This run uses the ASAP7 PDK with modified .lib files. The gates' delay, capacitance and power values were changed, so the results differ from those of the original ASAP7. The other PDK files (.lef, .gds, wire RC) are unchanged.

==> src/rtl/pipelined_add_unit_pkg.sv <==
// Shared definitions for the ADD functional unit and its reservation stations.
package pipelined_add_unit_pkg;

    typedef enum logic {
        OP_ADD = 1'b0,
        OP_SUB = 1'b1
    } add_op_e;

    function automatic logic is_sub(logic op);
        return op == OP_SUB;
    endfunction

endpackage

==> src/rtl/pipelined_add_unit_cla_slice.sv <==
// Combinational carry-lookahead adder slice used by each pipeline stage.
module cla_slice #(
    parameter int W = 16
) (
    input  logic [W-1:0] a,
    input  logic [W-1:0] b,
    input  logic         cin,
    output logic [W-1:0] sum,
    output logic         cout
);

    logic [W-1:0] g;
    logic [W-1:0] p;
    logic [W:0]   c;
    logic         term;
    logic         pp;

    assign g = a & b;
    assign p = a ^ b;

    // Each carry is a flat sum of generate terms, not a ripple chain.
    always_comb begin
        c    = '0;
        term = 1'b0;
        pp   = 1'b0;
        c[0] = cin;
        for (int i = 0; i < W; i++) begin
            term = g[i];
            pp   = p[i];
            for (int j = i - 1; j >= 0; j--) begin
                term = term | (pp & g[j]);
                pp   = pp & p[j];
            end
            c[i+1] = term | (pp & cin);
        end
    end

    assign sum  = p ^ c[W-1:0];
    assign cout = c[W];

endmodule

==> src/rtl/pipelined_add_unit.sv <==
// Pipelined ADD/SUB unit: one lookahead slice per stage, carry registered
// between stages, valid/ready handshake on both sides.
module pipelined_add_unit
    import pipelined_add_unit_pkg::*;
#(
    parameter int WIDTH  = 32,
    parameter int STAGES = 2,
    parameter int TAG_W  = 4
) (
    input  logic             clk,
    input  logic             rst,
    input  logic             in_valid,
    output logic             in_ready,
    input  logic [WIDTH-1:0] in_a,
    input  logic [WIDTH-1:0] in_b,
    input  logic             in_cin,
    input  logic             in_op,
    input  logic [TAG_W-1:0] in_tag,
    input  logic             flush,
    output logic             out_valid,
    input  logic             out_ready,
    output logic [WIDTH-1:0] out_sum,
    output logic             out_cout,
    output logic             out_ovf,
    output logic [TAG_W-1:0] out_tag
);

    localparam int SW = WIDTH / STAGES;

    logic                          advance;

    logic [STAGES:1]               r_v;
    logic [STAGES:1]               r_c;
    logic [STAGES:1][WIDTH-1:0]    r_a;
    logic [STAGES:1][WIDTH-1:0]    r_b;
    logic [STAGES:1][WIDTH-1:0]    r_s;
    logic [STAGES:1][TAG_W-1:0]    r_t;

    logic [STAGES-1:0]             st_v;
    logic [STAGES-1:0]             st_c;
    logic [STAGES-1:0][WIDTH-1:0]  st_a;
    logic [STAGES-1:0][WIDTH-1:0]  st_b;
    logic [STAGES-1:0][WIDTH-1:0]  st_s;
    logic [STAGES-1:0][TAG_W-1:0]  st_t;

    logic [STAGES-1:0][SW-1:0]     sl_s;
    logic [STAGES-1:0]             sl_c;
    logic [STAGES-1:0][WIDTH-1:0]  nx_s;

    assign advance  = !(out_valid && !out_ready);
    assign in_ready = advance && !flush;

    // Stage 0 reads the ports; SUB becomes A + ~B + 1 right here.
    always_comb begin
        st_v[0] = in_valid && in_ready;
        st_a[0] = in_a;
        st_b[0] = is_sub(in_op) ? ~in_b : in_b;
        st_c[0] = is_sub(in_op) ? 1'b1 : in_cin;
        st_s[0] = '0;
        st_t[0] = in_tag;
        for (int k = 1; k < STAGES; k++) begin
            st_v[k] = r_v[k];
            st_a[k] = r_a[k];
            st_b[k] = r_b[k];
            st_c[k] = r_c[k];
            st_s[k] = r_s[k];
            st_t[k] = r_t[k];
        end
    end

    for (genvar k = 0; k < STAGES; k++) begin : g_stage
        cla_slice #(
            .W(SW)
        ) u_slice (
            .a   (st_a[k][k*SW +: SW]),
            .b   (st_b[k][k*SW +: SW]),
            .cin (st_c[k]),
            .sum (sl_s[k]),
            .cout(sl_c[k])
        );
    end

    always_comb begin
        for (int k = 0; k < STAGES; k++) begin
            nx_s[k]              = st_s[k];
            nx_s[k][k*SW +: SW]  = sl_s[k];
        end
    end

    // Packed ranges line up so stage k feeds register k+1.
    always_ff @(posedge clk or posedge rst) begin
        if (rst) begin
            r_v <= '0;
            r_c <= '0;
            r_a <= '0;
            r_b <= '0;
            r_s <= '0;
            r_t <= '0;
        end else begin
            if (advance) begin
                r_c <= sl_c;
                r_a <= st_a;
                r_b <= st_b;
                r_s <= nx_s;
                r_t <= st_t;
            end
            if (flush) begin
                r_v <= '0;
            end else if (advance) begin
                r_v <= st_v;
            end
        end
    end

    assign out_valid = r_v[STAGES];
    assign out_sum   = r_s[STAGES];
    assign out_cout  = r_c[STAGES];
    assign out_tag   = r_t[STAGES];
    assign out_ovf   = (r_a[STAGES][WIDTH-1] == r_b[STAGES][WIDTH-1])
                    && (r_s[STAGES][WIDTH-1] != r_a[STAGES][WIDTH-1]);

endmodule

==> config.mk <==
export PLATFORM = asap7
export DESIGN_NAME = pipelined_add_unit
export DESIGN_NICKNAME = d
export VERILOG_FILES = /design/src/rtl/pipelined_add_unit_pkg.sv /design/src/rtl/pipelined_add_unit_cla_slice.sv /design/src/rtl/pipelined_add_unit.sv
export SDC_FILE = /design/constraint.sdc
export NUM_CORES = 1
export LEC_CHECK = 0
export BUFFER_PORTS_ARGS = -buffer_cell BUFx4_ASAP7_75t_R
export CELL_PAD_IN_SITES_DETAIL_PLACEMENT = 1
export CELL_PAD_IN_SITES_GLOBAL_PLACEMENT = 1
export CORE_AREA = 1 1 15.3 15.5
export CORNER = WC
export DETAILED_ROUTE_END_ITERATION = 8
export DIE_AREA = 0 0 16.3 16.5
export GPL_TIMING_DRIVEN = 1
export PLACE_DENSITY_LB_ADDON = 0.3
export SLEW_MARGIN = 20
export SYNTH_ARGS = -nofsm -noshare
export SYNTH_HDL_FRONTEND = slang
export SYNTH_SLANG_ARGS = --single-unit
export WC_NLDM_LIB_FILES = /design/modified/asap7sc7p5t_AO_RVT_SS_nldm_211120.lib /design/modified/asap7sc7p5t_INVBUF_RVT_SS_nldm_220122.lib /design/modified/asap7sc7p5t_OA_RVT_SS_nldm_211120.lib /design/modified/asap7sc7p5t_SIMPLE_RVT_SS_nldm_211120.lib /design/modified/asap7sc7p5t_SEQ_RVT_SS_nldm_220123.lib
==> constraint.sdc <==
# times in ps, capacitances in fF
create_clock -name clk -period 2040 [get_ports clk]
set_input_delay 408 -clock clk [delete_from_list [all_inputs] [get_ports clk]]
set_output_delay 408 -clock clk [all_outputs]
set_load 5 [all_outputs]
==> asap7_excerpts/config.mk <==
# Excerpt of asap7/config.mk
# A value set with ?= is a default, which the design's own settings replace.
export DONT_USE_CELLS          = *x1p*_ASAP7* *xp*_ASAP7*
export DONT_USE_CELLS          += SDF* ICG*
export IO_PLACER_H             ?= M4
export IO_PLACER_V             ?= M5
export PLACE_DENSITY ?= 0.60
export MIN_ROUTING_LAYER       ?= M2
export MIN_CLK_ROUTING_LAYER   ?= M4
export MAX_ROUTING_LAYER       ?= M7
==> asap7_excerpts/tech.lef <==
# Excerpt of asap7/lef/asap7_tech_1x_201209.lef
LAYER M1
  TYPE ROUTING ;
  DIRECTION VERTICAL ;
  PITCH 0.036 ;
  WIDTH 0.018 ;
END M1
LAYER M2
  TYPE ROUTING ;
  DIRECTION HORIZONTAL ;
  WIDTH 0.018 ;
  PITCH 0.045 0.036 ;
END M2
LAYER M3
  TYPE ROUTING ;
  DIRECTION VERTICAL ;
  PITCH 0.036 ;
  WIDTH 0.018 ;
END M3
LAYER M4
  TYPE ROUTING ;
  DIRECTION HORIZONTAL ;
  PITCH 0.048 ;
  WIDTH 0.024 ;
END M4
LAYER M5
  TYPE ROUTING ;
  DIRECTION VERTICAL ;
  PITCH 0.048 ;
  WIDTH 0.024 ;
END M5
LAYER M6
  TYPE ROUTING ;
  DIRECTION HORIZONTAL ;
  PITCH 0.064 ;
  WIDTH 0.032 ;
END M6
LAYER M7
  TYPE ROUTING ;
  DIRECTION VERTICAL ;
  PITCH 0.064 ;
  WIDTH 0.032 ;
  TYPE ROUTING ;
  DIRECTION VERTICAL ;
END M7
# Excerpt of asap7/lef/asap7sc7p5t_28_R_1x_220121a.lef
SITE asap7sc7p5t
  CLASS CORE ;
  SIZE 0.054 BY 0.270 ;
END asap7sc7p5t
==> asap7_excerpts/setRC.tcl <==
# Excerpt of asap7/setRC.tcl
# kohm/um and fF/um, for estimates until the routed wires are extracted.
set_layer_rc -layer M2 -resistance 4.62311E-02 -capacitance 1.84542E-01
set_layer_rc -layer M3 -resistance 3.63251E-02 -capacitance 1.53955E-01
set_layer_rc -layer M4 -resistance 2.03083E-02 -capacitance 1.89434E-01
set_layer_rc -layer M5 -resistance 1.93005E-02 -capacitance 1.71593E-01
set_layer_rc -layer M6 -resistance 1.18619E-02 -capacitance 1.76146E-01
set_layer_rc -layer M7 -resistance 1.25311E-02 -capacitance 1.47030E-01
set_wire_rc -signal -resistance 3.23151E-02 -capacitance 1.73323E-01
set_wire_rc -clock -resistance 5.13971E-02 -capacitance 1.44549E-01
==> asap7_excerpts/modified/cells.lib <==
/* Modified .lib (not the original ASAP7 values) */
/* An excerpt, not the whole library; the values are the modified ones that the flow read. Cells:
   for some kinds of gate, the type with the most instances after synthesis of run 1. It also covers
   part of the worst setup path after synthesis of run 1. Delay tables are given for some arcs of
   that path, cut to the rows and columns near its slews and loads. Of an arc's conditions, only
   those that set its delay on the path are kept. The other tables are samples, cut to their first
   index points. Units and nominal conditions, the same in each file, are given once. Everything
   else is left out. */
/* /design/modified/asap7sc7p5t_AO_RVT_SS_nldm_211120.lib (modified) */
library (asap7sc7p5t_AO_RVT_SS_nldm_211120) {
  delay_model : table_lookup;
  capacitive_load_unit (1,ff);
  leakage_power_unit : "1pW";
  time_unit : "1ps";
  voltage_unit : "1V";
  input_threshold_pct_fall : 50;
  input_threshold_pct_rise : 50;
  nom_voltage : 0.63;
  output_threshold_pct_fall : 50;
  output_threshold_pct_rise : 50;
  slew_lower_threshold_pct_fall : 10;
  slew_lower_threshold_pct_rise : 10;
  slew_upper_threshold_pct_fall : 90;
  slew_upper_threshold_pct_rise : 90;
  lu_table_template (delay_template_7x7_x1) {
    variable_1 : input_net_transition;
    variable_2 : total_output_net_capacitance;
  }
  power_lut_template (power_template_7x7_x1) {
    variable_1 : input_transition_time;
    variable_2 : total_output_net_capacitance;
  }
  cell (AO21x1_ASAP7_75t_R) {
    area : 0.08748;
    leakage_power () {
      value : 1563.66;
    }
    pin (Y) {
      direction : output;
      function : "(A1 * A2) + (B)";
      max_capacitance : 46.08;
      internal_power () {
        related_pin : "B";
        when : "(!A1 * !A2)";
        rise_power (power_template_7x7_x1) {
          index_1 ("5, 10");
          index_2 ("0.72, 1.44, 2.88");
          values ( \
            "0.120548, 0.124503, 0.127525", \
            "0.117057, 0.121164, 0.124472" \
          );
        }
      }
    }
    pin (A1) {
      direction : input;
      capacitance : 0.44762;
    }
    pin (A2) {
      direction : input;
      capacitance : 0.459579;
    }
    pin (B) {
      direction : input;
      capacitance : 0.460353;
    }
  }
  cell (AO221x1_ASAP7_75t_R) {
    area : 0.1458;
    pin (Y) {
      direction : output;
      function : "(A1 * A2) + (B1 * B2) + (C)";
      max_capacitance : 46.08;
      timing () {
        related_pin : "C";
        timing_sense : positive_unate;
        timing_type : combinational;
        when : "(A1 * !A2 * B1 * !B2)";
        cell_fall (delay_template_7x7_x1) {
          index_1 ("20, 40, 80");
          index_2 ("0.72, 1.44, 2.88");
          values ( \
            "49.8657, 55.6368, 65.0747", \
            "54.4924, 60.2539, 69.6852", \
            "62.7867, 68.7493, 78.2528" \
          );
        }
      }
    }
    pin (A1) {
      direction : input;
      capacitance : 0.380325;
    }
    pin (A2) {
      direction : input;
      capacitance : 0.352061;
    }
    pin (B1) {
      direction : input;
      capacitance : 0.420781;
    }
    pin (B2) {
      direction : input;
      capacitance : 0.392423;
    }
    pin (C) {
      direction : input;
      capacitance : 0.389669;
    }
  }
}
/* /design/modified/asap7sc7p5t_INVBUF_RVT_SS_nldm_220122.lib (modified) */
library (asap7sc7p5t_INVBUF_RVT_SS_nldm_211120) {
  lu_table_template (delay_template_7x7_x1) {
    variable_1 : input_net_transition;
    variable_2 : total_output_net_capacitance;
  }
  cell (BUFx2_ASAP7_75t_R) {
    area : 0.0729;
    leakage_power () {
      value : 3300.33;
    }
    pin (Y) {
      direction : output;
      function : "A";
      max_capacitance : 92.16;
    }
    pin (A) {
      direction : input;
      capacitance : 0.541955;
    }
  }
  cell (BUFx6f_ASAP7_75t_R) {
    area : 0.1458;
    pin (Y) {
      direction : output;
      function : "A";
      max_capacitance : 184.32;
      timing () {
        related_pin : "A";
        timing_sense : positive_unate;
        timing_type : combinational;
        cell_fall (delay_template_7x7_x1) {
          index_1 ("5, 10, 20, 40");
          index_2 ("2.88, 5.76, 11.52");
          values ( \
            "19.2165, 21.9896, 26.6085", \
            "20.7666, 23.4873, 28.066", \
            "23.6227, 26.3979, 31.0272", \
            "29.2648, 32.0589, 36.664" \
          );
        }
      }
    }
    pin (A) {
      direction : input;
      capacitance : 1.19759;
    }
  }
  cell (INVx1_ASAP7_75t_R) {
    area : 0.04374;
    leakage_power () {
      value : 685.943;
    }
    pin (Y) {
      direction : output;
      function : "!A";
      max_capacitance : 46.08;
      timing () {
        related_pin : "A";
        timing_sense : negative_unate;
        timing_type : combinational;
        cell_rise (delay_template_7x7_x1) {
          index_1 ("5, 10, 20");
          index_2 ("0.72, 1.44");
          values ( \
            "8.04818, 11.8449", \
            "9.48146, 13.3043", \
            "12.3201, 16.2233" \
          );
        }
      }
    }
    pin (A) {
      direction : input;
      capacitance : 0.607704;
    }
  }
}
/* /design/modified/asap7sc7p5t_OA_RVT_SS_nldm_211120.lib (modified) */
library (asap7sc7p5t_OA_RVT_SS_nldm_211120) {
  lu_table_template (delay_template_7x7_x1) {
    variable_1 : input_net_transition;
    variable_2 : total_output_net_capacitance;
  }
  cell (OA211x2_ASAP7_75t_R) {
    area : 0.11664;
    pin (Y) {
      direction : output;
      function : "(A1 * B * C) + (A2 * B * C)";
      max_capacitance : 92.16;
      timing () {
        related_pin : "B";
        timing_sense : positive_unate;
        timing_type : combinational;
        when : "(A1 * A2 * C)";
        cell_fall (delay_template_7x7_x1) {
          index_1 ("10, 20");
          index_2 ("1.44, 2.88, 5.76");
          values ( \
            "67.4174, 75.1368, 87.2667", \
            "71.3887, 79.1048, 91.2159" \
          );
        }
      }
    }
    pin (A1) {
      direction : input;
      capacitance : 0.37559;
    }
    pin (A2) {
      direction : input;
      capacitance : 0.399564;
    }
    pin (B) {
      direction : input;
      capacitance : 0.302902;
    }
    pin (C) {
      direction : input;
      capacitance : 0.311379;
    }
  }
  cell (OA21x2_ASAP7_75t_R) {
    area : 0.10206;
    leakage_power () {
      value : 4766.75;
    }
    pin (Y) {
      direction : output;
      function : "(A1 * B) + (A2 * B)";
      max_capacitance : 92.16;
      timing () {
        related_pin : "B";
        timing_sense : positive_unate;
        timing_type : combinational;
        when : "(A1 * !A2)";
        cell_fall (delay_template_7x7_x1) {
          index_1 ("20, 40, 80");
          index_2 ("1.44, 2.88");
          values ( \
            "37.6717, 43.2405", \
            "46.2747, 51.8964", \
            "58.9355, 64.8966" \
          );
        }
      }
    }
    pin (A1) {
      direction : input;
      capacitance : 0.425794;
    }
    pin (A2) {
      direction : input;
      capacitance : 0.450627;
    }
    pin (B) {
      direction : input;
      capacitance : 0.441235;
    }
  }
  cell (OAI21x1_ASAP7_75t_R) {
    area : 0.11664;
    pin (Y) {
      direction : output;
      function : "(!A1 * !A2) + (!B)";
      max_capacitance : 46.08;
      timing () {
        related_pin : "A1";
        timing_sense : negative_unate;
        timing_type : combinational;
        cell_rise (delay_template_7x7_x1) {
          index_1 ("10, 20");
          index_2 ("0.72, 1.44, 2.88");
          values ( \
            "20.4884, 26.2594, 37.7604", \
            "24.24, 30.0255, 41.5476" \
          );
        }
      }
    }
    pin (A1) {
      direction : input;
      capacitance : 0.853439;
    }
    pin (A2) {
      direction : input;
      capacitance : 0.725725;
    }
    pin (B) {
      direction : input;
      capacitance : 0.969075;
    }
  }
}
/* /design/modified/asap7sc7p5t_SIMPLE_RVT_SS_nldm_211120.lib (modified) */
library (asap7sc7p5t_SIMPLE_RVT_SS_nldm_211120) {
  lu_table_template (delay_template_7x7_x1) {
    variable_1 : input_net_transition;
    variable_2 : total_output_net_capacitance;
  }
  power_lut_template (power_template_7x7_x1) {
    variable_1 : input_transition_time;
    variable_2 : total_output_net_capacitance;
  }
  cell (AND2x2_ASAP7_75t_R) {
    area : 0.08748;
    leakage_power () {
      value : 2845.66;
    }
    pin (Y) {
      direction : output;
      function : "(A * B)";
      max_capacitance : 92.16;
      timing () {
        related_pin : "A";
        timing_sense : positive_unate;
        timing_type : combinational;
        cell_rise (delay_template_7x7_x1) {
          index_1 ("5, 10, 20");
          index_2 ("1.44, 2.88, 5.76");
          values ( \
            "26.3484, 31.6315, 40.9367", \
            "27.6761, 32.9567, 42.2684", \
            "30.1154, 35.3794, 44.6883" \
          );
        }
      }
    }
    pin (A) {
      direction : input;
      capacitance : 0.54147;
    }
    pin (B) {
      direction : input;
      capacitance : 0.593369;
    }
  }
  cell (MAJx2_ASAP7_75t_R) {
    area : 0.13122;
    leakage_power () {
      value : 2583.02;
    }
    pin (Y) {
      direction : output;
      function : "(A * B) + (A * C) + (B * C)";
      max_capacitance : 92.16;
      timing () {
        related_pin : "A";
        timing_sense : positive_unate;
        timing_type : combinational;
        cell_rise (delay_template_7x7_x1) {
          index_1 ("5, 10");
          index_2 ("1.44, 2.88");
          values ( \
            "34.5639, 40.9835", \
            "36.2266, 42.6283" \
          );
        }
      }
    }
    pin (A) {
      direction : input;
      capacitance : 0.678174;
    }
    pin (B) {
      direction : input;
      capacitance : 1.2764;
    }
    pin (C) {
      direction : input;
      capacitance : 1.0768;
    }
  }
  cell (NAND2x1_ASAP7_75t_R) {
    area : 0.08748;
    leakage_power () {
      value : 1070.89;
    }
    pin (Y) {
      direction : output;
      function : "(!A) + (!B)";
      max_capacitance : 46.08;
      timing () {
        related_pin : "A";
        timing_sense : negative_unate;
        timing_type : combinational;
        cell_rise (delay_template_7x7_x1) {
          index_1 ("5, 10, 20");
          index_2 ("0.72, 1.44, 2.88");
          values ( \
            "23.3991, 30.8186, 45.3451", \
            "25.9693, 33.4526, 48.0393", \
            "31.4994, 38.9372, 53.5244" \
          );
        }
      }
    }
    pin (A) {
      direction : input;
      capacitance : 1.05438;
    }
    pin (B) {
      direction : input;
      capacitance : 1.05387;
    }
  }
  cell (NOR2x1_ASAP7_75t_R) {
    area : 0.08748;
    leakage_power () {
      value : 1595.99;
    }
    pin (Y) {
      direction : output;
      function : "(!A * !B)";
      max_capacitance : 46.08;
      timing () {
        related_pin : "A";
        timing_sense : negative_unate;
        timing_type : combinational;
        cell_rise (delay_template_7x7_x1) {
          index_1 ("5, 10, 20");
          index_2 ("0.72, 1.44");
          values ( \
            "21.8932, 29.1938", \
            "24.4556, 31.8104", \
            "28.8915, 36.3012" \
          );
        }
      }
    }
    pin (A) {
      direction : input;
      capacitance : 0.921401;
    }
    pin (B) {
      direction : input;
      capacitance : 0.936541;
    }
  }
  cell (OR3x1_ASAP7_75t_R) {
    area : 0.08748;
    leakage_power () {
      value : 1826.64;
    }
    pin (Y) {
      direction : output;
      function : "(A) + (B) + (C)";
      max_capacitance : 46.08;
    }
    pin (A) {
      direction : input;
      capacitance : 0.598605;
    }
    pin (B) {
      direction : input;
      capacitance : 0.556884;
    }
    pin (C) {
      direction : input;
      capacitance : 0.557452;
    }
  }
  cell (OR5x1_ASAP7_75t_R) {
    area : 0.11664;
    pin (Y) {
      direction : output;
      function : "(A) + (B) + (C) + (D) + (E)";
      max_capacitance : 46.08;
      timing () {
        related_pin : "C";
        timing_sense : positive_unate;
        timing_type : combinational;
        cell_fall (delay_template_7x7_x1) {
          index_1 ("20, 40");
          index_2 ("0.72, 1.44");
          values ( \
            "93.2717, 102.669", \
            "97.7727, 107.198" \
          );
        }
      }
    }
    pin (A) {
      direction : input;
      capacitance : 0.526533;
    }
    pin (B) {
      direction : input;
      capacitance : 0.473866;
    }
    pin (C) {
      direction : input;
      capacitance : 0.472181;
    }
    pin (D) {
      direction : input;
      capacitance : 0.473577;
    }
    pin (E) {
      direction : input;
      capacitance : 0.51412;
    }
  }
  cell (TIEHIx1_ASAP7_75t_R) {
    area : 0.04374;
    leakage_power () {
      value : 1.69278;
    }
    pin (H) {
      direction : output;
      function : "1";
    }
  }
  cell (XNOR2x1_ASAP7_75t_R) {
    area : 0.17496;
    pin (Y) {
      direction : output;
      function : "(A * B) + (!A * !B)";
      max_capacitance : 46.08;
      timing () {
        related_pin : "B";
        timing_sense : positive_unate;
        timing_type : combinational;
        when : "A";
        cell_fall (delay_template_7x7_x1) {
          index_1 ("10, 20, 40");
          index_2 ("1.44, 2.88");
          values ( \
            "28.3412, 34.5575", \
            "31.6401, 37.8457", \
            "37.6751, 43.8823" \
          );
        }
      }
    }
    pin (A) {
      direction : input;
      capacitance : 1.71351;
    }
    pin (B) {
      direction : input;
      capacitance : 1.72436;
    }
  }
  cell (XNOR2x2_ASAP7_75t_R) {
    area : 0.16038;
    leakage_power () {
      value : 3935.95;
    }
    pin (Y) {
      direction : output;
      function : "(A * B) + (!A * !B)";
      max_capacitance : 92.16;
      internal_power () {
        related_pin : "B";
        when : "!A";
        rise_power (power_template_7x7_x1) {
          index_1 ("5, 10");
          index_2 ("1.44, 2.88, 5.76");
          values ( \
            "0.345383, 0.350311, 0.355081", \
            "0.342223, 0.347047, 0.351835" \
          );
        }
      }
    }
    pin (A) {
      direction : input;
      capacitance : 1.10969;
    }
    pin (B) {
      direction : input;
      capacitance : 1.05631;
    }
  }
}
/* /design/modified/asap7sc7p5t_SEQ_RVT_SS_nldm_220123.lib (modified) */
library (asap7sc7p5t_SEQ_RVT_SS_nldm_220123) {
  lu_table_template (delay_template_7x7) {
    variable_1 : input_net_transition;
    variable_2 : total_output_net_capacitance;
  }
  power_lut_template (passive_power_template_7x1) {
    variable_1 : input_transition_time;
  }
  cell (DFFASRHQNx1_ASAP7_75t_R) {
    area : 0.37908;
    leakage_power () {
      value : 5325.84;
    }
    pin (QN) {
      direction : output;
      function : "IQN";
      max_capacitance : 46.08;
      timing () {
        related_pin : "CLK";
        timing_sense : non_unate;
        timing_type : rising_edge;
        cell_rise (delay_template_7x7) {
          index_1 ("5, 10, 20");
          index_2 ("0.72, 1.44");
          values ( \
            "110.854, 122.807", \
            "113.562, 125.536", \
            "119.028, 131.013" \
          );
        }
      }
    }
    pin (CLK) {
      direction : input;
      capacitance : 0.373225;
      internal_power () {
        when : "(!D * !RESETN * !SETN * !QN)";
        rise_power (passive_power_template_7x1) {
          index_1 ("5, 10");
          values ( \
            "0.286562, 0.28444" \
          );
        }
      }
    }
    pin (D) {
      direction : input;
      capacitance : 0.453917;
    }
    pin (RESETN) {
      direction : input;
      capacitance : 0.605461;
    }
    pin (SETN) {
      direction : input;
      capacitance : 0.882713;
    }
    ff (IQN,IQNN) {
      clear : "!SETN";
      clocked_on : "CLK";
      next_state : "!D";
      preset : "!RESETN";
    }
  }
}
# results with the modified .lib
## The excerpt's cells in the synthesized netlist of run 1

Instances and area:

| cell type | number | area of all instances (um^2) |
|---|---|---|
| DFFASRHQNx1 | 94 | 35.634 |
| INVx1 | 83 | 3.630 |
| AO21x1 | 72 | 6.299 |
| NOR2x1 | 46 | 4.024 |
| XNOR2x2 | 43 | 6.896 |
| NAND2x1 | 40 | 3.499 |
| OA21x2 | 38 | 3.878 |
| AND2x2 | 34 | 2.974 |
| BUFx2 | 29 | 2.114 |
| MAJx2 | 23 | 3.018 |
| OR3x1 | 11 | 0.962 |
| AO221x1 | 8 | 1.166 |
| OA211x2 | 7 | 0.816 |
| BUFx6f | 5 | 0.729 |
| XNOR2x1 | 3 | 0.525 |
| OAI21x1 | 3 | 0.350 |
| OR5x1 | 2 | 0.233 |
| TIEHIx1 | 1 | 0.044 |
| other types (18) | 94 | 13.209 |
| total | 636 | 90.002 |

## Slew, load and delay along the worst setup path after synthesis of run 1

OpenSTA, ideal clock, no wires.

- Path kind: in2reg
- Arrival at the input port: 408.0 ps

Arcs:

| cell type | arc | edges | input slew (ps) | load capacitance (fF) | arc delay (ps) | arrival at the output (ps) |
|---|---|---|---|---|---|---|
| BUFx6f | A to Y | fall to fall | 0.0 | 5.97 | 20.7 | 428.7 |
| XNOR2x1 | B to Y | fall to fall | 14.2 | 2.64 | 34.9 | 463.6 |
| OR5x1 | C to Y | fall to fall | 31.4 | 0.44 | 92.1 | 555.7 |
| OA21x2 | B to Y | fall to fall | 30.5 | 0.30 | 37.8 | 593.5 |
| OA211x2 | B to Y | fall to fall | 15.2 | 1.20 | 68.2 | 661.6 |
| BUFx6f | A to Y | fall to fall | 28.8 | 3.28 | 26.5 | 688.1 |
| OAI21x1 | A1 to Y | fall to rise | 10.9 | 2.58 | 35.7 | 723.8 |
| OA222x2 | C2 to Y | rise to rise | 60.3 | 1.20 | 75.1 | 798.9 |
| BUFx6f | A to Y | rise to rise | 29.1 | 4.74 | 25.8 | 824.8 |
| AOI211x1 | A1 to Y | rise to fall | 14.7 | 2.07 | 36.1 | 860.9 |
| OA211x2 | A2 to Y | fall to fall | 57.9 | 0.39 | 73.5 | 934.4 |
| AO221x1 | C to Y | fall to fall | 23.7 | 0.63 | 50.0 | 984.4 |
| BUFx3 | A to Y | fall to fall | 19.1 | 0.45 | 22.5 | 1006.9 |

- Arrival time: 1006.9 ps
- Data required time: 2024.8 ps
- Path slack: 1017.9 ps

# results with the modified .lib
==> metrics.md, run 1 <==
| Metric | Value |
|---|---|
| Dpl cell area | 106 um2 |
| Die Area | 269 um2 |
| Layout cell share with drive strength beyond 1 | 0.398 |
| Yosys top cell by area | DFFASRHQNx1 |
| CP Data Arrival Time | 669 ps |
| Post-CTS sizing | 0 |
| Hold_buf cts | 0 |
| Wirelength per Cell | 1.84 um |
| R2R cell count | 9 |
| H-tree depth | 3 |
| Hold WC Path Type | flip-flop to flip-flop |
| CP Launch Type | primary input |
| GR Util All Layers | 0.0802 |
| Final-stage net count | 911 |
| CTS tree | built |
| Slew Limit Headroom | 0.277 |
| Max Cap Violations | 0 |
| Final min period | 1077 ps |
| Worst slew pin tran | 231 ps |
| Final Cell Area | 108 um2 |
| Clock transition at path regs | 30 ps |
| Gate Count Post-Synth | 636 |
| Dpl ws | 904 ps |
| Synthesized flop and latch total | 94 |
| DR vias/cell | 6.37 |
| Vias in the first global route | 6065 |
| Leak | 1400 nW |
| Chip width | 16.3 um |
| Setup WS post-layout | 963 ps |
| Clock Latency Late Sink | 76 ps |
| Distinct cells, synth | 36 |
| CP endpoint kind | output pin |
| DRC | 0 |
| Detailed Route WL | 1.73 mm |
| M3 WL | 901 um |
| Die Span Y | 16.5 um |
| HPWL after DPL | 1.31 mm |
| Synth warn | 1 |
| Largest net degree at the start of global routing | 62 |
| Power per Cell Area | 1570 nW/um2 |
| Synth top area share | 0.396 |
| CTS max path bufs | 2 |
| # clock sinks | 94 |
| Row cnt | 53 |
| RSZ-0062 raised after global routing | false |
| Status | finished, final reports clean |
| DRT M2 WL | 643 um |
| Setup Buffers After CTS | 0 |
| CTS root buffer | BUFx4 |
| Drt pass-1 iters | 3 |
| CTS Buf Count | 9 |
| Setup violators final | 0 |
| Max-slew violation count | 0 |
| IO Port Bufs | 114 |
| Crit path kind | primary input to output pin |
| # diodes | 0 |
| Register area share after synthesis | 0.396 |
| First-pass GRT wire length | 2.84 mm |
| Tcrit/Tclk final | 0.528 |
| Commonest non-fill, non-tap cell in the layout | BUFx4 |
| Maximum VDD drop | 0.421 mV |
| Mapped Area | 90.0 um2 |
| Commonest cells after routing, fill and taps aside | 123 x BUFx4, 94 x DFFASRHQNx1, 94 x TIEHIx1, 82 x INVx1, 72 x AO21x1 |
| IO Pins | 115 |
| Skew final | 4.96 ps |
| Dominant cells by area after synthesis | DFFASRHQNx1 40%, XNOR2x2 7.7%, AO21x1 7.0% |
| RePlAce Congestion | 0.559 |
| Critical Path RT | 1632 ps |
| Initial Util | 0.441 |
| Hold Vio Cnt, Final | 0 |
| Syn_area_per_cell | 0.142 um2 |
| Total grt overflow | 0 |
| Routed Antenna Nets | 0 |
| M4 wire len | 104 um |
| Setup TNS | 0 ps |
| Vias post-DR | 5973 |
| Core Area | 204 um2 |
| Min-Delay Path Depth | 1 |
| FMAX | 0.929 GHz |
| Layout area overhead | 20.4% |
| Crit Path Max Fanout | 48 |
| 1st-iter DRT viols | 94 |
## flip-flops by register name (all words and copies together), names as in the netlist
register	count
r_b	17
r_t	4
out_tag	4
nx_s	16
r_v	2
out_sum	32
r_a	17
r_c	2
## metal layers
layer | track usage | share of wire | vias to the layer above
M1 | - | - | 2310
M2 | 0.172 | 0.37 | 3365
M3 | 0.173 | 0.52 | 229
M4 | 0.0173 | 0.060 | 69
M5 | 0.0275 | 0.043 | 0
M6 | 0 | 0 | 0
M7 | 0 | 0 | -
## cell families after synthesis
family,after synthesis,share of synthesized area
AOI/OAI and AO/OA,147,0.170
xor gates and xnor gates,78,0.139
adders and majority gates,33,0.0562
buffers and inverters,119,0.0739
DFF,94,0.396
other,1,0.000486
and+or+nand+nor,164,0.164
## stage by stage
step                      instances  total power [mW]  hold WS, ps  utilization
after floorplan                 729             0.131          108            -
after global placement          917             0.149          112        0.520
after detailed placement        917             0.150          115        0.520
after CTS                       933             0.171          116        0.527
after global routing            937             0.176          118        0.531
final                           937             0.170          115        0.531
## report_power, final
part           total, mW  internal, mW  switching [mW]
sequential        0.0748        0.0683         0.00626
clock             0.0211       0.00843          0.0127
combinational     0.0741        0.0397          0.0334
total              0.170         0.116          0.0523
## synthesized netlist by cell type
cell type and instances:
AND2x2 34, AND3x1 8, AND3x2 1, AND4x1 8
AO211x2 2, AO21x1 72, AO221x1 8, AO221x2 1
AO22x1 2, AO32x1 3, AOI211x1 2, AOI21x1 6
AOI22x1 2, BUFx2 29, BUFx3 2, BUFx6f 5
DFFASRHQNx1 94, FAx1 10, INVx1 83, MAJx2 23
NAND2x1 40, NAND3x1 3, NOR2x1 46, OA211x2 7
OA21x2 38, OA222x2 1, OAI21x1 3, OR2x2 9
OR2x4 1, OR3x1 11, OR4x1 1, OR5x1 2
TIEHIx1 1, XNOR2x1 3, XNOR2x2 43, XOR2x2 32
## final timing paths
path / start / to / slack, ps
max: out_ready / in_ready / 963
min: r_v[1] / r_v[2] / 115
max reg2reg: r_a[19] / r_c[2] / 1319
min reg2reg: r_v[1] / r_v[2] / 115
max in group asynchronous: rst / r_b[27] / 1519
min in group asynchronous: rst / r_t[3] / 339
## worst max-delay path, cell delays in order
cell and delay (ps):
BUFx4 29, NOR2x1 24, BUFx3 89, NOR2x1 61, BUFx4 53
## final cells by class
| cell class | instances | area, um2 |
|---|---|---|
| Clock buffer | 11 | 1.06 |
| Clock inverter | 5 | 0.306 |
| Fill cell | 1419 | 95.6 |
| Inverter | 83 | 3.66 |
| Multi-Input combinational cell | 422 | 47.7 |
| Sequential cell | 94 | 35.6 |
| Tap cell | 106 | 3.09 |
| Tie cell | 94 | 4.11 |
| Timing Repair Buffer | 122 | 12.9 |
Power figures use the tool's default switching activity.
==> inputs of run 2 (changes only) <==
- CORE_AREA: 1 1 15.3 15.5 -> 1 1 15.8 16
- DIE_AREA: 0 0 16.3 16.5 -> 0 0 16.8 17
- clock period: 2040 -> 980 ps (I/O delays scaled with it)
# results with the modified .lib
==> run 2 against run 1 <==
Effect of this change:
- register-to-register slack got worse by 1100 ps
- die area rose by 6.2%
- power rose by 110%
- routed wire length rose by 1.2%
- critical path type is now primary input to flip-flop
- critical endpoint is now nx_s[40]
- highest routed layer unchanged
==> metrics.md, run 2 (synthesis gave the netlist of run 1 again) <==
| Metric | Value |
|---|---|
| Crit path kind | primary input to flip-flop |
| Total grt overflow | 0 |
| Multi-input gate area | 47.7 um2 |
| Vias in the first global route | 6140 |
| Crit Path Max Fanout | 24 |
| Setup Buffers After CTS | 0 |
| Post-CTS sizing | 0 |
| Worst slew pin tran | 213 ps |
| Layout cell share with drive strength beyond 1 | 0.397 |
| IO Port Bufs | 114 |
| Power per Cell Area | 3300 nW/um2 |
| Leak | 1380 nW |
| Clock Latency Late Sink | 76 ps |
| RSZ-0062 raised after global routing | false |
| Largest register FFs | 32 |
| Vias post-DR | 5915 |
| Max Cap Violations | 0 |
| Sequential standard cell area | 35.6 um2 |
| Largest net degree at the start of global routing | 53 |
| Placed Instances | 923 |
| Wirelength per Cell | 1.86 um |
| Hold_buf cts | 0 |
| Chip width | 16.8 um |
| Status | finished, final reports clean |
| IO Pins | 115 |
| Die Area | 286 um2 |
| Routed Antenna Nets | 0 |
| Setup TNS | 0 ps |
| Critical Path RT | 1016 ps |
| FMAX | 1.30 GHz |
| Hold WC Path Type | flip-flop to flip-flop |
| DRC | 0 |
| Detailed Route WL | 1.75 mm |
| Non-Filler Instances | 939 |
| Final min period | 770 ps |
| CTS root buffer | BUFx4 |
| Slew Limit Headroom | 0.335 |
| CP endpoint kind | flip-flop |
| # clock sinks | 94 |
| DR vias/cell | 6.30 |
| Layout area overhead | 20.1% |
| Clock transition at path regs | 32 ps |
| GR Util All Layers | 0.0763 |
| Maximum VDD drop | 1.18 mV |
| HPWL after DPL | 1.35 mm |
| RePlAce Congestion | 0.533 |
| Initial Util | 0.411 |
| Commonest non-fill, non-tap cell in the layout | BUFx4 |
| CP Data Arrival Time | 806 ps |
| Final-stage net count | 909 |
| # diodes | 0 |
| Drt pass-1 iters | 4 |
| Tcrit/Tclk final | 0.786 |
| Die Span Y | 17 um |
| Hold Vio Cnt, Final | 0 |
| Row cnt | 55 |
| CTS tree | built |
| First-pass GRT wire length | 2.86 mm |
| Setup violators final | 0 |
| Core Area | 219 um2 |
| CP Launch Type | primary input |
| Fillers | 1455 |
| CTS Buf Count | 9 |
| Commonest cells after routing, fill and taps aside | 123 x BUFx4, 94 x DFFASRHQNx1, 94 x TIEHIx1, 82 x INVx1, 72 x AO21x1 |
| Skew final | 5.88 ps |
| H-tree depth | 3 |
| 1st-iter DRT viols | 145 |
| CTS max path bufs | 2 |
| Max-slew violation count | 0 |
-- run 2: critical path, cell delays in order --
cell and delay (ps):
BUFx4 50, INVx1 48, AO221x1 57, AO221x2 53, OA211x2 85, OAI21x1 52
OA222x2 103, FAx1 47, XNOR2x2 44, XNOR2x2 39, AO21x1 26
-- run 2: final timing paths --
path | start | to | slack [ps] | cells past startpoint
worst min register to register | r_v[1] | r_v[2] | 115 | 1
worst max register to register | r_b[19] | r_c[2] | 258 | 9
max in group asynchronous | rst | r_b[20] | 684 | 3
min in group asynchronous | rst | out_tag[3] | 122 | 2
worst min-delay path | r_v[1] | r_v[2] | 115 | 1
worst max-delay path | in_op | nx_s[40] | 210 | 11
-- run 2: routing by layer --
layer,wire length [um],up-vias,share of wire,global-route usage
M1,-,2306,-,-
M2,648,3328,0.37,0.159
M3,926,209,0.53,0.167
M4,93,72,0.053,0.0162
M5,77,0,0.044,0.0275
M6,0,0,0,0
M7,0,-,0,0
-- run 2: where the power goes --
| group | switching, mW | internal (mW) | total [mW] | leakage, nW |
|---|---|---|---|---|
| logic | 0.0692 | 0.0819 | 0.152 | 1020 |
| registers | 0.0130 | 0.142 | 0.155 | 310 |
| clock network | 0.0274 | 0.0223 | 0.0498 | 42.7 |
| total | 0.110 | 0.246 | 0.357 | 1380 |
-- run 2: per-stage QoR --
step                 util  hold WS [ps]  worst slack, ps  cell area, um2  total power, mW
floorplan               -           108              170            94.1            0.272
global placement    0.486           113              132             106            0.309
detailed placement  0.486           117              120             106            0.311
CTS                 0.494           113              211             108            0.360
global route        0.494           109              199             108            0.369
finish              0.494           115              210             108            0.357
-- run 2: area by class of cell --
type	instances	area share
inverter	83	0.0339
clock buffer	11	0.0117
multi-input combinational	422	0.441
clock inverter	5	0.00337
sequential	94	0.330
tap	110	0.0297
tie	94	0.0380
timing repair buffer	120	0.113
==> inputs of run 3 (changes only) <==
- ABC_AREA: default -> 1
- CORE_AREA: 1 1 15.8 16 -> 1 1 16 16.2
- DIE_AREA: 0 0 16.8 17 -> 0 0 17 17.2
- clock period: 980 -> 680 ps (I/O delays scaled with it)
# results with the modified .lib
==> run 3 against run 2 <==
Effect of this change:
- first-iteration DRC count decreased by 21%
- non-clock buffer count is 11 higher
- final cell count increased by 7.1%
- routed wire length increased by 6.1%
- flip-flop and latch count unchanged
- global-route usage grew 0.22 points
- count of clock-buffer cells in the layout fell by 2
- critical path type is now flip-flop to flip-flop
- largest power group is now combinational cells
==> metrics.md, run 3 <==
| Metric | Value |
|---|---|
| Die Span Y | 17.2 um |
| Wirelength per Cell | 1.84 um |
| Critical Path RT | 720 ps |
| Yosys top cell by area | DFFASRHQNx1 |
| Commonest cells post-synth | 136 x INVx1, 98 x AO21x1, 94 x DFFASRHQNx1 |
| Adder and majority gate portion of the synthesized area | 0.0313 |
| Setup TNS | 0 ps |
| Max layer used | M5 |
| Distinct cells, synth | 27 |
| Final-stage net count | 974 |
| # clock sinks | 94 |
| Drt pass-1 iters | 2 |
| Max-slew violation count | 0 |
| Hold Vio Cnt, Final | 0 |
| CP Launch Type | flip-flop |
| Simple-gate share of the synthesized area | 0.170 |
| Leak | 1390 nW |
| Vias post-DR | 6378 |
| Layout area overhead | 21.3% |
| Detailed Route WL | 1.85 mm |
| Crit path kind | flip-flop to flip-flop |
| Crit path launch | r_c[1] |
| Origin of the critical flop-to-flop path | r_c[1] |
| Syn_area_per_cell | 0.131 um2 |
| M4 wire len | 144 um |
| Register area share after synthesis | 0.394 |
| Dpl cell area | 108 um2 |
| RePlAce Congestion | 0.567 |
| Clock transition at path regs | 37 ps |
| Dominant synthesized flop cell | DFFASRHQNx1 |
| Tot Pwr | 0.529 mW |
| Synth warn | 1 |
| FMAX | 1.53 GHz |
| Compound-Gate Fraction of Synth Area | 0.177 |
| Hold_buf cts | 0 |
| Commonest non-fill, non-tap cell in the layout | INVx1 |
| Critical Path End | out_sum[22] |
| Dominant cells by area after synthesis | DFFASRHQNx1 39%, XOR2x2 12%, AO21x1 9.5% |
| IO Pins | 115 |
| Worst reg2reg setup slack | 27 ps |
| Async set-or-reset flop fraction in the synthesized netlist | 1.00 |
| Slew Limit Headroom | 0.292 |
| R2R cell count | 12 |
| Skew final | 6.26 ps |
| Layout cell share with drive strength beyond 1 | 0.317 |
| Dpl ws | -22.1 ps |
| DRT M2 WL | 700 um |
| CTS Buf Count | 9 |
| Commonest cells after routing, fill and taps aside | 131 x INVx1, 123 x BUFx4, 98 x AO21x1, 94 x DFFASRHQNx1, 94 x TIEHIx1 |
| Power per Cell Area | 4820 nW/um2 |
| Worst slew pin tran | 227 ps |
| Routed Antenna Nets | 0 |
| Largest family of logic cells by synthesized area | compound AO/OA/AOI/OAI gates |
| Top-count cell post-synth | INVx1 |
| Clock Latency Late Sink | 79 ps |
| H-tree depth | 3 |
| Max Cap Violations | 0 |
| Die Area | 292 um2 |
| RSZ-0062 raised after global routing | true |
| 1st-iter DRT viols | 115 |
| M3 WL | 941 um |
| IO Port Bufs | 114 |
| Maximum VDD drop | 1.46 mV |
| Largest net degree at the start of global routing | 67 |
| Synth top area share | 0.394 |
| Crit Path Max Fanout | 2 |
| CP Data Arrival Time | 693 ps |
| RR Endpoint | out_sum[22] |
| DR vias/cell | 6.34 |
| Chip width | 17 um |
| Total grt overflow | 0 |
| GR Util All Layers | 0.0785 |
| Vias in the first global route | 6295 |
| Row cnt | 56 |
| Hold_ws | 67.0 ps |
| DRC | 0 |
| CTS max path bufs | 2 |
| Hold WC Path Type | primary input to flip-flop |
| Synthesized flop and latch total | 94 |
| Tcrit/Tclk final | 0.960 |
| Setup WS post-layout | 27.2 ps |
| Status | finished, final reports clean |
| HPWL after DPL | 1.37 mm |
| Xor/xnor cell area share of the yosys netlist | 0.132 |
| First-pass GRT wire length | 3.01 mm |
| Core Area | 226 um2 |
| Largest register FFs | 32 |
| Post-layout util | 0.485 |
| Initial Util | 0.400 |
| CTS tree | built |
| CTS root buffer | BUFx4 |
| Mapped Area | 90.5 um2 |
| Gate Count Post-Synth | 689 |
| Non-Filler Instances | 1006 |
| Setup violators final | 0 |
| CP endpoint kind | flip-flop |
| Placed Instances | 987 |
| # diodes | 0 |
| Final min period | 653 ps |
| Final Cell Area | 110 um2 |
-- run 3: cell count changes after synthesis, sizes merged, moves of 17 or more --
cell,change
AND3,+83
INV,+53
XNOR2,-40
XOR2,+36
NAND2,-35
OA21,-30
AO21,+26
OAI21,+18
MAJ,-17
-- run 3: cells by family (layout without fill, tap and decap cells) --
| logic type | count (synthesis) | count (layout) |
|---|---|---|
| buf+inv | 171 | 283 |
| xor+xnor | 74 | 74 |
| other cells | 1 | 94 |
| compound gates | 159 | 159 |
| fa+ha+maj | 16 | 16 |
| simple gates | 174 | 174 |
| flops | 94 | 94 |
-- run 3: metal layers --
layer,global-route usage,vias up
M2,0.174,3562
M7,0,-
M6,0,0
M1,-,2453
M3,0.162,288
M5,0.0239,0
M4,0.0230,75
-- run 3: worst max-delay path, stage by stage (launching register included) --
cell,delay (ps)
DFFASRHQNx1,136
INVx1,29
FAx1,41
INVx1,27
FAx1,39
INVx1,25
FAx1,50
NOR2x1,46
OR3x1,71
OAI21x1,27
FAx1,41
XOR2x2,58
AO21x1,26
-- run 3: area by class of cell --
type | count | area [um2]
Clock buffer | 9 | 0.919
Clock inverter | 7 | 0.612
Fill cell | 1569 | 116
Inverter | 136 | 6.08
Multi-Input combinational cell | 423 | 46.1
Sequential cell | 94 | 35.6
Tap cell | 112 | 3.27
Tie cell | 94 | 4.11
Timing Repair Buffer | 131 | 13.0
-- run 3: repair_timing --
action / CTS / global route
resized for setup: 0 / 1
setup buffers: 1 / 2
setup endpoints to repair: 2 / 2
pin swaps: 2 / 0
-- run 3: worst min-delay path by stage --
stage / to / slack [ps] / start / cells after the start
3_5_place_dp: r_c[2] / 125 / r_c[2] / 1
3_3_place_gp: r_c[2] / 120 / r_c[2] / 1
5_1_grt: r_v[1] / 60 / in_valid / 3
4_1_cts: r_v[1] / 64 / in_valid / 3
6_report: r_v[1] / 67 / in_valid / 3
2_1_floorplan: r_c[2] / 115 / r_c[2] / 1
-- run 3: power breakdown --
group / leakage, nW / switching, mW / internal (mW)
Clock: 35.6 / 0.0443 / 0.0257
Sequential: 309 / 0.0121 / 0.206
Combinational: 1040 / 0.116 / 0.123
Total: 1390 / 0.172 / 0.355
